--- src/rtl/sa_isa_pkg.sv ---
// Shared ISA definitions for the systolic-array instruction path: opcodes,
// instruction field layout, host command encodings and buffer depths.
package sa_isa_pkg;

   localparam int INSTR_W  = 64;
   localparam int OPC_LSB  = 0;
   localparam int OPC_W    = 5;
   localparam int ADDR_LSB = 5;
   localparam int ADDR_W   = 16;
   localparam int DATA_LSB = 21;
   localparam int DATA_W   = 32;

   localparam int LOAD_DEPTH  = 128;
   localparam int DRAIN_DEPTH = 16;
   localparam int LOAD_AW     = $clog2(LOAD_DEPTH);
   localparam int DRAIN_AW    = $clog2(DRAIN_DEPTH);

   localparam int CMD_W = 3;
   localparam int LEN_W = 7;

   localparam logic [OPC_W-1:0] OP_NOP       = 5'b00000;
   localparam logic [OPC_W-1:0] OP_COMPUTE   = 5'b00001;
   localparam logic [OPC_W-1:0] OP_COMPUTE_I = 5'b00010;
   localparam logic [OPC_W-1:0] OP_ACC_TO_OB = 5'b00011;
   localparam logic [OPC_W-1:0] OP_INP_WR    = 5'b00100;
   localparam logic [OPC_W-1:0] OP_WT_WR     = 5'b00101;
   localparam logic [OPC_W-1:0] OP_OB_SEND   = 5'b00110;
   localparam logic [OPC_W-1:0] OP_ACC_RST   = 5'b00111;

   localparam logic [CMD_W-1:0] CMD_LOAD_INP  = 3'd0;
   localparam logic [CMD_W-1:0] CMD_LOAD_WT   = 3'd1;
   localparam logic [CMD_W-1:0] CMD_COMPUTE   = 3'd2;
   localparam logic [CMD_W-1:0] CMD_COMPUTE_I = 3'd3;
   localparam logic [CMD_W-1:0] CMD_DRAIN     = 3'd4;
   localparam logic [CMD_W-1:0] CMD_RESET_ACC = 3'd5;

   typedef enum logic [2:0] {
      IDLE,
      LOAD,
      COMP,
      DRAIN_A,
      DRAIN_S,
      RSTA
   } seq_state_t;

   // A drain never walks past the end of the accumulator buffer.
   function automatic logic [LEN_W-1:0] drainLen(input logic [LEN_W-1:0] len);
      return (len > LEN_W'(DRAIN_DEPTH)) ? LEN_W'(DRAIN_DEPTH) : len;
   endfunction

endpackage

--- src/rtl/instr_word_pack.sv ---
// Assembles the 64-bit decoder instruction from opcode, address and data;
// unused upper bits are always zero.
module instr_word_pack
   import sa_isa_pkg::*;
(
   input  logic [OPC_W-1:0]   i_opcode,
   input  logic [ADDR_W-1:0]  i_addr,
   input  logic [DATA_W-1:0]  i_data,
   output logic [INSTR_W-1:0] o_instr
);

   always_comb begin
      o_instr = '0;
      o_instr[OPC_LSB +: OPC_W]   = i_opcode;
      o_instr[ADDR_LSB +: ADDR_W] = i_addr;
      o_instr[DATA_LSB +: DATA_W] = i_data;
   end

endmodule

--- src/rtl/instr_sequencer.sv ---
// Expands host commands into a stream of one decoder instruction per cycle.
// The fields are registered together with the state, so the word shown is always the current step.
module instr_sequencer
   import sa_isa_pkg::*;
(
   input  logic               clk,
   input  logic               rst,
   input  logic               cmd_valid,
   output logic               cmd_ready,
   input  logic [CMD_W-1:0]   cmd_op,
   input  logic [LEN_W-1:0]   cmd_base,
   input  logic [LEN_W-1:0]   cmd_len,
   input  logic               din_valid,
   input  logic [DATA_W-1:0]  din_data,
   output logic               din_ready,
   output logic [INSTR_W-1:0] instruction,
   output logic               busy,
   output logic               done
);

   localparam logic [LEN_W-1:0] ONE = LEN_W'(1);

   seq_state_t          r_state;
   logic [CMD_W-1:0]    r_op;
   logic [LEN_W-1:0]    r_base;
   logic [LEN_W-1:0]    r_len;
   logic [LEN_W-1:0]    r_cnt;
   logic [OPC_W-1:0]    r_opcode;
   logic [ADDR_W-1:0]   r_addr;
   logic [DATA_W-1:0]   r_data;
   logic                r_done;

   logic                w_isLoadCmd;
   logic [OPC_W-1:0]    w_cmdLoadOpc;
   logic [OPC_W-1:0]    w_loadOpc;
   logic [LOAD_AW-1:0]  w_loadAddr;
   logic [DRAIN_AW-1:0] w_drainNext;
   logic                w_lastStep;
   logic                w_loadAccept;

   assign w_isLoadCmd  = (cmd_op == CMD_LOAD_INP) || (cmd_op == CMD_LOAD_WT);
   assign w_cmdLoadOpc = (cmd_op == CMD_LOAD_WT) ? OP_WT_WR : OP_INP_WR;
   assign w_loadOpc    = (r_op == CMD_LOAD_WT) ? OP_WT_WR : OP_INP_WR;
   assign w_loadAddr   = r_base + r_cnt;
   assign w_drainNext  = r_addr[DRAIN_AW-1:0] + DRAIN_AW'(1);
   assign w_lastStep   = (r_cnt + ONE) == r_len;

   // The first load word is taken on the accepting edge so it appears the very next cycle.
   assign w_loadAccept = cmd_valid && cmd_ready && w_isLoadCmd && (cmd_len != '0);
   assign din_ready    = !rst && din_valid &&
                         (((r_state == LOAD) && !r_done) || w_loadAccept);

   assign cmd_ready = (r_state == IDLE);
   assign busy      = (r_state != IDLE);
   assign done      = r_done;

   always_ff @(posedge clk) begin
      if (rst) begin
         r_state  <= IDLE;
         r_op     <= '0;
         r_base   <= '0;
         r_len    <= '0;
         r_cnt    <= '0;
         r_opcode <= OP_NOP;
         r_addr   <= '0;
         r_data   <= '0;
         r_done   <= 1'b0;
      end else if (r_done) begin
         r_state  <= IDLE;
         r_cnt    <= '0;
         r_opcode <= OP_NOP;
         r_addr   <= '0;
         r_data   <= '0;
         r_done   <= 1'b0;
      end else begin
         case (r_state)
            IDLE: begin
               if (cmd_valid) begin
                  r_op   <= cmd_op;
                  r_base <= cmd_base;
                  r_len  <= cmd_len;
                  r_cnt  <= '0;
                  if (cmd_op == CMD_RESET_ACC) begin
                     r_state  <= RSTA;
                     r_opcode <= OP_ACC_RST;
                     r_done   <= 1'b1;
                  end else if ((cmd_len == '0) || (cmd_op > CMD_RESET_ACC)) begin
                     // Empty or illegal commands cost one NOP cycle carrying done.
                     r_state <= COMP;
                     r_done  <= 1'b1;
                  end else if (w_isLoadCmd) begin
                     r_state <= LOAD;
                     if (din_valid) begin
                        r_opcode <= w_cmdLoadOpc;
                        r_addr   <= ADDR_W'(cmd_base);
                        r_data   <= din_data;
                        r_cnt    <= ONE;
                        r_done   <= (cmd_len == ONE);
                     end
                  end else if (cmd_op == CMD_DRAIN) begin
                     r_state  <= DRAIN_A;
                     r_opcode <= OP_ACC_TO_OB;
                     r_addr   <= ADDR_W'(cmd_base[DRAIN_AW-1:0]);
                  end else begin
                     r_state  <= COMP;
                     r_opcode <= (cmd_op == CMD_COMPUTE_I) ? OP_COMPUTE_I : OP_COMPUTE;
                     r_cnt    <= ONE;
                     r_done   <= (cmd_len == ONE);
                  end
               end
            end
            LOAD: begin
               if (din_valid) begin
                  r_opcode <= w_loadOpc;
                  r_addr   <= ADDR_W'(w_loadAddr);
                  r_data   <= din_data;
                  r_cnt    <= r_cnt + ONE;
                  r_done   <= w_lastStep;
               end else begin
                  r_opcode <= OP_NOP;
                  r_addr   <= '0;
                  r_data   <= '0;
               end
            end
            COMP: begin
               r_cnt  <= r_cnt + ONE;
               r_done <= w_lastStep;
            end
            DRAIN_A: begin
               r_state  <= DRAIN_S;
               r_opcode <= OP_OB_SEND;
               r_done   <= (r_cnt + ONE) == drainLen(r_len);
            end
            DRAIN_S: begin
               r_state  <= DRAIN_A;
               r_opcode <= OP_ACC_TO_OB;
               r_addr   <= ADDR_W'(w_drainNext);
               r_cnt    <= r_cnt + ONE;
            end
            default: begin
               r_state <= IDLE;
            end
         endcase
      end
   end

   instr_word_pack uPack (
      .i_opcode (r_opcode),
      .i_addr   (r_addr),
      .i_data   (r_data),
      .o_instr  (instruction)
   );

endmodule
--- config.mk ---
export PLATFORM = asap7
export DESIGN_NAME = instr_sequencer
export DESIGN_NICKNAME = d
export VERILOG_FILES = /design/src/rtl/sa_isa_pkg.sv /design/src/rtl/instr_word_pack.sv /design/src/rtl/instr_sequencer.sv
export SDC_FILE = /design/constraint.sdc
export NUM_CORES = 1
export LEC_CHECK = 0
export BUFFER_PORTS_ARGS = -buffer_cell BUFx2_ASAP7_75t_R
export CAP_MARGIN = 10
export CORE_MARGIN = 1
export CORE_UTILIZATION = 46
export CORNER = WC
export CTS_CLUSTER_DIAMETER = 20
export DETAILED_ROUTE_END_ITERATION = 6
export GPL_TIMING_DRIVEN = 1
export PLACE_DENSITY_LB_ADDON = 0.08
export SYNTH_ARGS = -nofsm -noshare
export SYNTH_HDL_FRONTEND = slang
export SYNTH_HIERARCHICAL = 1
export SYNTH_MINIMUM_KEEP_SIZE = 0
export SYNTH_SLANG_ARGS = --single-unit
--- constraint.sdc ---
# times in ps, capacitances in fF
create_clock -name clk -period 915 [get_ports clk]
set_input_delay 91.5 -clock clk [delete_from_list [all_inputs] [get_ports clk]]
set_output_delay 91.5 -clock clk [all_outputs]
set_load 0.5 [all_outputs]
==> results.toml, run 1 <==
[clock_tree]
hold_buffers = 0
clkTransAtPathRegs_ps = 36
clk_latency_ps = 91
cts.repair.resized = 0
clockBufferDepth = 2
htreeDepth = 3
cts_buffers = 9
cts_tree = "built"
cts.sinks = 70
cts-root-buf = "BUFx4"
postCtsSetupBuffers = 0

[global_route]
grt-ovfl-total = 0
grt_max_degree = 41
gr-usage-all-layers_pct = 8.210
grt_first_pass_wirelength_um = 2084
grt_pass1_vias = 4437

[floorplanning]
start_util_pct = 47.22
ios = 121
die_x_um = 14.12
die_y_um = 14.12
core_um2 = 143.1
rows = 44
dieArea_um2 = 199.3

[critical_path]
critPathMaxFanout = 18
startpoint_type = "flop"
cp.arrival_ps = 613
crit_type = "flop to output port"
rrSetupSlack_ps = 307
crit_required_ps = 824
r2r_start = "r_state[2]$_SDFFE_PP0P_"
cp-end-kind = "output port"
r2r_cells = 5
reg2reg_to = "r_base[5]$_SDFFE_PP0P_"

[place]
numPlacedInstances = 685
dp_slack_ps = 286.9
dp_hpwl_um = 1001
finalWeightedCongestion = 0.5509
portBuffers = 98

[hold_path]
min_to = "r_base[4]$_SDFFE_PP0P_"
holdCritPathClass = "input pin to flop"
hold_depth = 2
hold_start = "cmd_base[4]"

[synth]
synth_top_cell_by_area = "DFFHQNx1"
synth_top_area_share_pct = 30.22
synthFlopType = "DFFHQNx1"
ys_ff_latch = 70
syn_area_per_cell_um2 = 0.1131
yosysMostFrequentCell = "BUFx2"
ys_seq_area_share_pct = 30.22
synth_cells = 597
synth.cells.most_frequent = "105 x BUFx2, 70 x DFFHQNx1, 65 x INVx1"
async_reset_ff_share_pct = 0
synth.distinct_cells = 36
synth_area_um2 = 67.55
synth.area.top_cells = "DFFHQNx1 30%, BUFx2 11%, OA21x2 7.4%"
ys.warnings.count = 33

[finish]
layout-drive-gt1-share_pct = 40.46
diodes = 0
nets = 662
fillerInstances = 825
finalNonFillerCells = 701
syn_to_final_growth_pct = 5.375

[route]
num_vias = 4645
wl_m2_um = 551
wl_per_cell_um = 1.913
drtPass1Iterations = 3
ant_nets = 0
route.m3.wl_um = 586
wl_m4_um = 128
dr.first_iter.drc_count = 139
drt_wl_total_um = 1341
drc = 0
routed_via_density = 6.626

[timing]
relSlewSlack_pct = 15.88
hold_violations = 0
tightest_slew_ps = 269.2
period_needed_ps = 704.3
drv_slew = 0
finalSetupViolCount = 0
fin_skew_ps = 6.217
max_freq_mhz = 1420
rsz0062_at_grt = "false"
timing.setup.tns_ps = 0
finalCritPeriodShare_pct = 76.97
setup_slack_ps = 210.7

[power_and_ir_drop]
ir_drop_v = 0.0007924
powerDensity_nw_per_um2 = 3411
totalPowerFinal_mw = 0.2428
p_leak_nw = 912.8

[flow_run]
maxCapViolCount = 0

[run_status]
status = "complete, no violations"
## registers in the layout (all words and copies together) (netlist names)
signal    cells
r_data       32
r_state       3
r_base        7
r_len         7
r_op          3
done          1
r_opcode      3
r_cnt         7
r_addr        7
## cell type report
| cell class | instances | area [um^2] | share of cell area (%) |
|---|---|---|---|
| multi-input combinational | 336 | 34.57 | 48.57 |
| tap | 88 | 2.566 | 3.605 |
| sequential | 70 | 20.41 | 28.68 |
| clock buffer | 16 | 2.187 | 3.073 |
| tie | 22 | 0.9623 | 1.352 |
| inverter | 66 | 2.931 | 4.117 |
| timing repair buffer | 103 | 7.552 | 10.61 |
## kinds of logic after synthesis
family	Yosys count	share of synthesized area (%)
AOI/OAI and AO/OA	134	21.76
xor gates and xnor gates	20	4.749
adders and majority gates	3	0.6907
buffers and inverters	189	18.48
DFF	70	30.22
other	2	0.1295
and+or+nand+nor	179	23.98
## per-layer routing
layer	GRT usage, %	up-vias	part of all wire, %
M7	0	-	0
M2	18.97	2405	41
M3	14.75	265	44
M4	2.873	70	9.5
M6	0	0	0
M1	-	1905	-
M5	3.844	0	5.6
## critical path: stages (launching register included)
cell and delay, ps:
DFFHQNx1 161, NAND3x1 135, INVx4 50, AND2x2 59, AO32x1 52, AND3x1 28
BUFx2 31
## placed cells by master (no fill, tap or decap), types with 12 or more instances in the layout
cell type and n:
OA21x2 49, BUFx2 103, NOR2x1 47, INVx1 65, NAND2x1 26, AO21x1 25, DFFHQNx1 70, AND3x1 47
TIELOx1 22, AND2x2 12, OA211x2 30, OR3x1 17
## how the worst max path moves through the flow
stage	slack [ps]	startpoint	endpoint	cells after the start
after floorplan	396	r_cnt[0]$_SDFFE_PP0P_	r_addr[5]$_SDFFE_PP0P_	10
after global placement	298	cmd_op[2]	r_data[7]$_SDFFE_PP0P_	8
after detailed placement	287	cmd_op[2]	r_data[7]$_SDFFE_PP0P_	8
after CTS	206	r_state[2]$_SDFFE_PP0P_	din_ready	6
after global routing	179	r_state[2]$_SDFFE_PP0P_	din_ready	6
final	211	r_state[2]$_SDFFE_PP0P_	din_ready	6
## through the flow
| step | util, % | instance area, um^2 | hold WS (ps) |
|---|---|---|---|
| CTS | 49.76 | 71.18 | 43.59 |
| global route | 49.76 | 71.18 | 38.86 |
| detailed placement | 48.23 | 68.99 | 114.1 |
| global placement | 48.23 | 68.99 | 114.0 |
| floorplan | - | 68.42 | 110.2 |
| finish | 49.76 | 71.18 | 47.89 |
## power by group
| part | internal [mW] | switching, mW |
|---|---|---|
| Clock | 0.0350 | 0.0250 |
| Sequential | 0.0877 | 0.00983 |
| Combinational | 0.0442 | 0.0401 |
Note: power is estimated with default switching activity, not from simulation.
==> inputs of run 2 (changes only) <==
clock period = 680 ps   (was 915 ps; I/O delays follow)
==> results.toml, run 2 (synthesized netlist as in run 1, its figures left out) <==
[run_status]
status = "complete, no violations"

[floorplanning]
core_um2 = 143.1
rows = 44
start_util_pct = 47.22
die_y_um = 14.12
ios = 121
dieArea_um2 = 199.3
die_x_um = 14.12

[route]
wl_m4_um = 127
routed_via_density = 6.812
drc = 0
wl_m2_um = 574
route.m3.wl_um = 599
ant_nets = 0
num_vias = 4809
drtPass1Iterations = 4
drt_wl_total_um = 1378
dr.first_iter.drc_count = 174
wl_per_cell_um = 1.952

[timing]
finalCritPeriodShare_pct = 88.66
rsz0062_at_grt = "false"
max_freq_mhz = 1659
period_needed_ps = 602.9
drv_slew = 0
hold_violations = 0
relSlewSlack_pct = 34.46
fin_skew_ps = 6.941
tightest_slew_ps = 209.7
timing.setup.tns_ps = 0
finalSetupViolCount = 0

[critical_path]
cp.arrival_ps = 535
cp.buffers_inverters = 2
cp-end-kind = "output port"
path_cells = "NAND3x1, INVx4, AND2x2, AO32x1, AND3x1, BUFx2"
crit_type = "flop to output port"
crit_required_ps = 612
startpoint_type = "flop"
rrSetupSlack_ps = 141
cp_top_family = "simple AND/OR/NAND/NOR gates"
cp_slowest_cell = "DFFHQNx1"
cpPeakStageDelay_ps = 131
critPathMaxFanout = 11

[clock_tree]
cts.repair.resized = 0
cts-root-buf = "BUFx4"
hold_buffers = 0
clkTransAtPathRegs_ps = 37
clockBufferDepth = 2
postCtsSetupBuffers = 0
cts.sinks = 70
cts_buffers = 9
clk_latency_ps = 94
htreeDepth = 3
cts_tree = "built"

[global_route]
grt-ovfl-total = 0
gr-usage-all-layers_pct = 8.348
grt_max_degree = 39
grt_first_pass_wirelength_um = 2115
grt_pass1_vias = 4545

[finish]
syn_to_final_growth_pct = 6.389
diodes = 0
layout-drive-gt1-share_pct = 40.94
fillerInstances = 815
largest_reg_flops = 32
most-common-layout-cells = "106 x BUFx2, 70 x DFFHQNx1, 65 x INVx1"
final_common_cell = "BUFx2"
seqCellArea_um2 = 20.41
finish.utilization_pct = 50.23
nets = 667
multiInputGateArea_um2 = 34.57
regMostFlops = "r_data"

[power_and_ir_drop]
p_clk_share_pct = 26.7
ir_drop_v = 0.001249
p_switching_mw = 0.1040
p_comb_share_pct = 34.4
p_sw_share_pct = 30.83
seqPwrFrac_pct = 38.9
p_leak_nw = 928.5
powerDensity_nw_per_um2 = 4695
p_int_mw = 0.2324
totalPowerFinal_mw = 0.3374

[place]
dp_hpwl_um = 1021
finalWeightedCongestion = 0.5731
portBuffers = 98

[flow_run]
maxCapViolCount = 0

[hold_path]
holdCritPathClass = "input pin to flop"
-- run 2: layout make-up --
type / instances / area share (%)
clock buffer: 14 / 3.226
inverter: 66 / 4.078
tie: 22 / 1.339
timing repair buffer: 108 / 11.08
tap: 88 / 3.571
clock inverter: 2 / 0.2029
sequential: 70 / 28.40
multi-input combinational: 336 / 48.10
-- run 2: worst reg2reg max path, stage by stage (launching register included) --
cell and delay [ps]:
DFFHQNx1 131, NAND3x1 94, BUFx2 65, AO21x1 29, OA211x2 69, INVx1 41, AO221x1 52, OA211x2 54
-- run 2: worst paths after layout --
check,startpoint,endpoint,cells after the start
setup / recovery,r_state[0]$_SDFFE_PP0P_,din_ready,6
hold / removal,cmd_len[2],r_len[2]$_SDFFE_PP0P_,2
setup reg to reg,r_state[0]$_SDFFE_PP0P_,r_addr[4]$_SDFFE_PP0P_,7
hold reg to reg,r_addr[5]$_SDFFE_PP0P_,r_addr[5]$_SDFFE_PP0P_,2
-- run 2: power groups by stage --
stage          registers, mW  logic, mW  clock network [mW]
4_1_cts                0.131      0.116              0.0916
2_1_floorplan          0.132      0.112                   0
6_report               0.131      0.116              0.0900
5_1_grt                0.132      0.122              0.0950
3_5_place_dp           0.135      0.116                   0
3_3_place_gp           0.135      0.115                   0
-- run 2: metal layers --
metal	up-vias	GRT usage, %	part of all wire, %
M3	269	15.18	43
M5	0	3.590	5.5
M4	76	3.278	9.2
M2	2549	19.04	42
M7	-	0	0
M6	0	0	0
M1	1915	-	-
-- run 2: metrics by stage --
step	setup WS (ps)	cell area [um^2]	hold WS [ps]	cells
finish	77.14	71.86	22.14	706
global placement	149.1	69.40	114.6	690
CTS	78.11	71.86	19.20	706
detailed placement	143.1	69.40	114.4	690
global route	56.89	71.86	14.37	706
floorplan	160.5	68.42	103.6	617
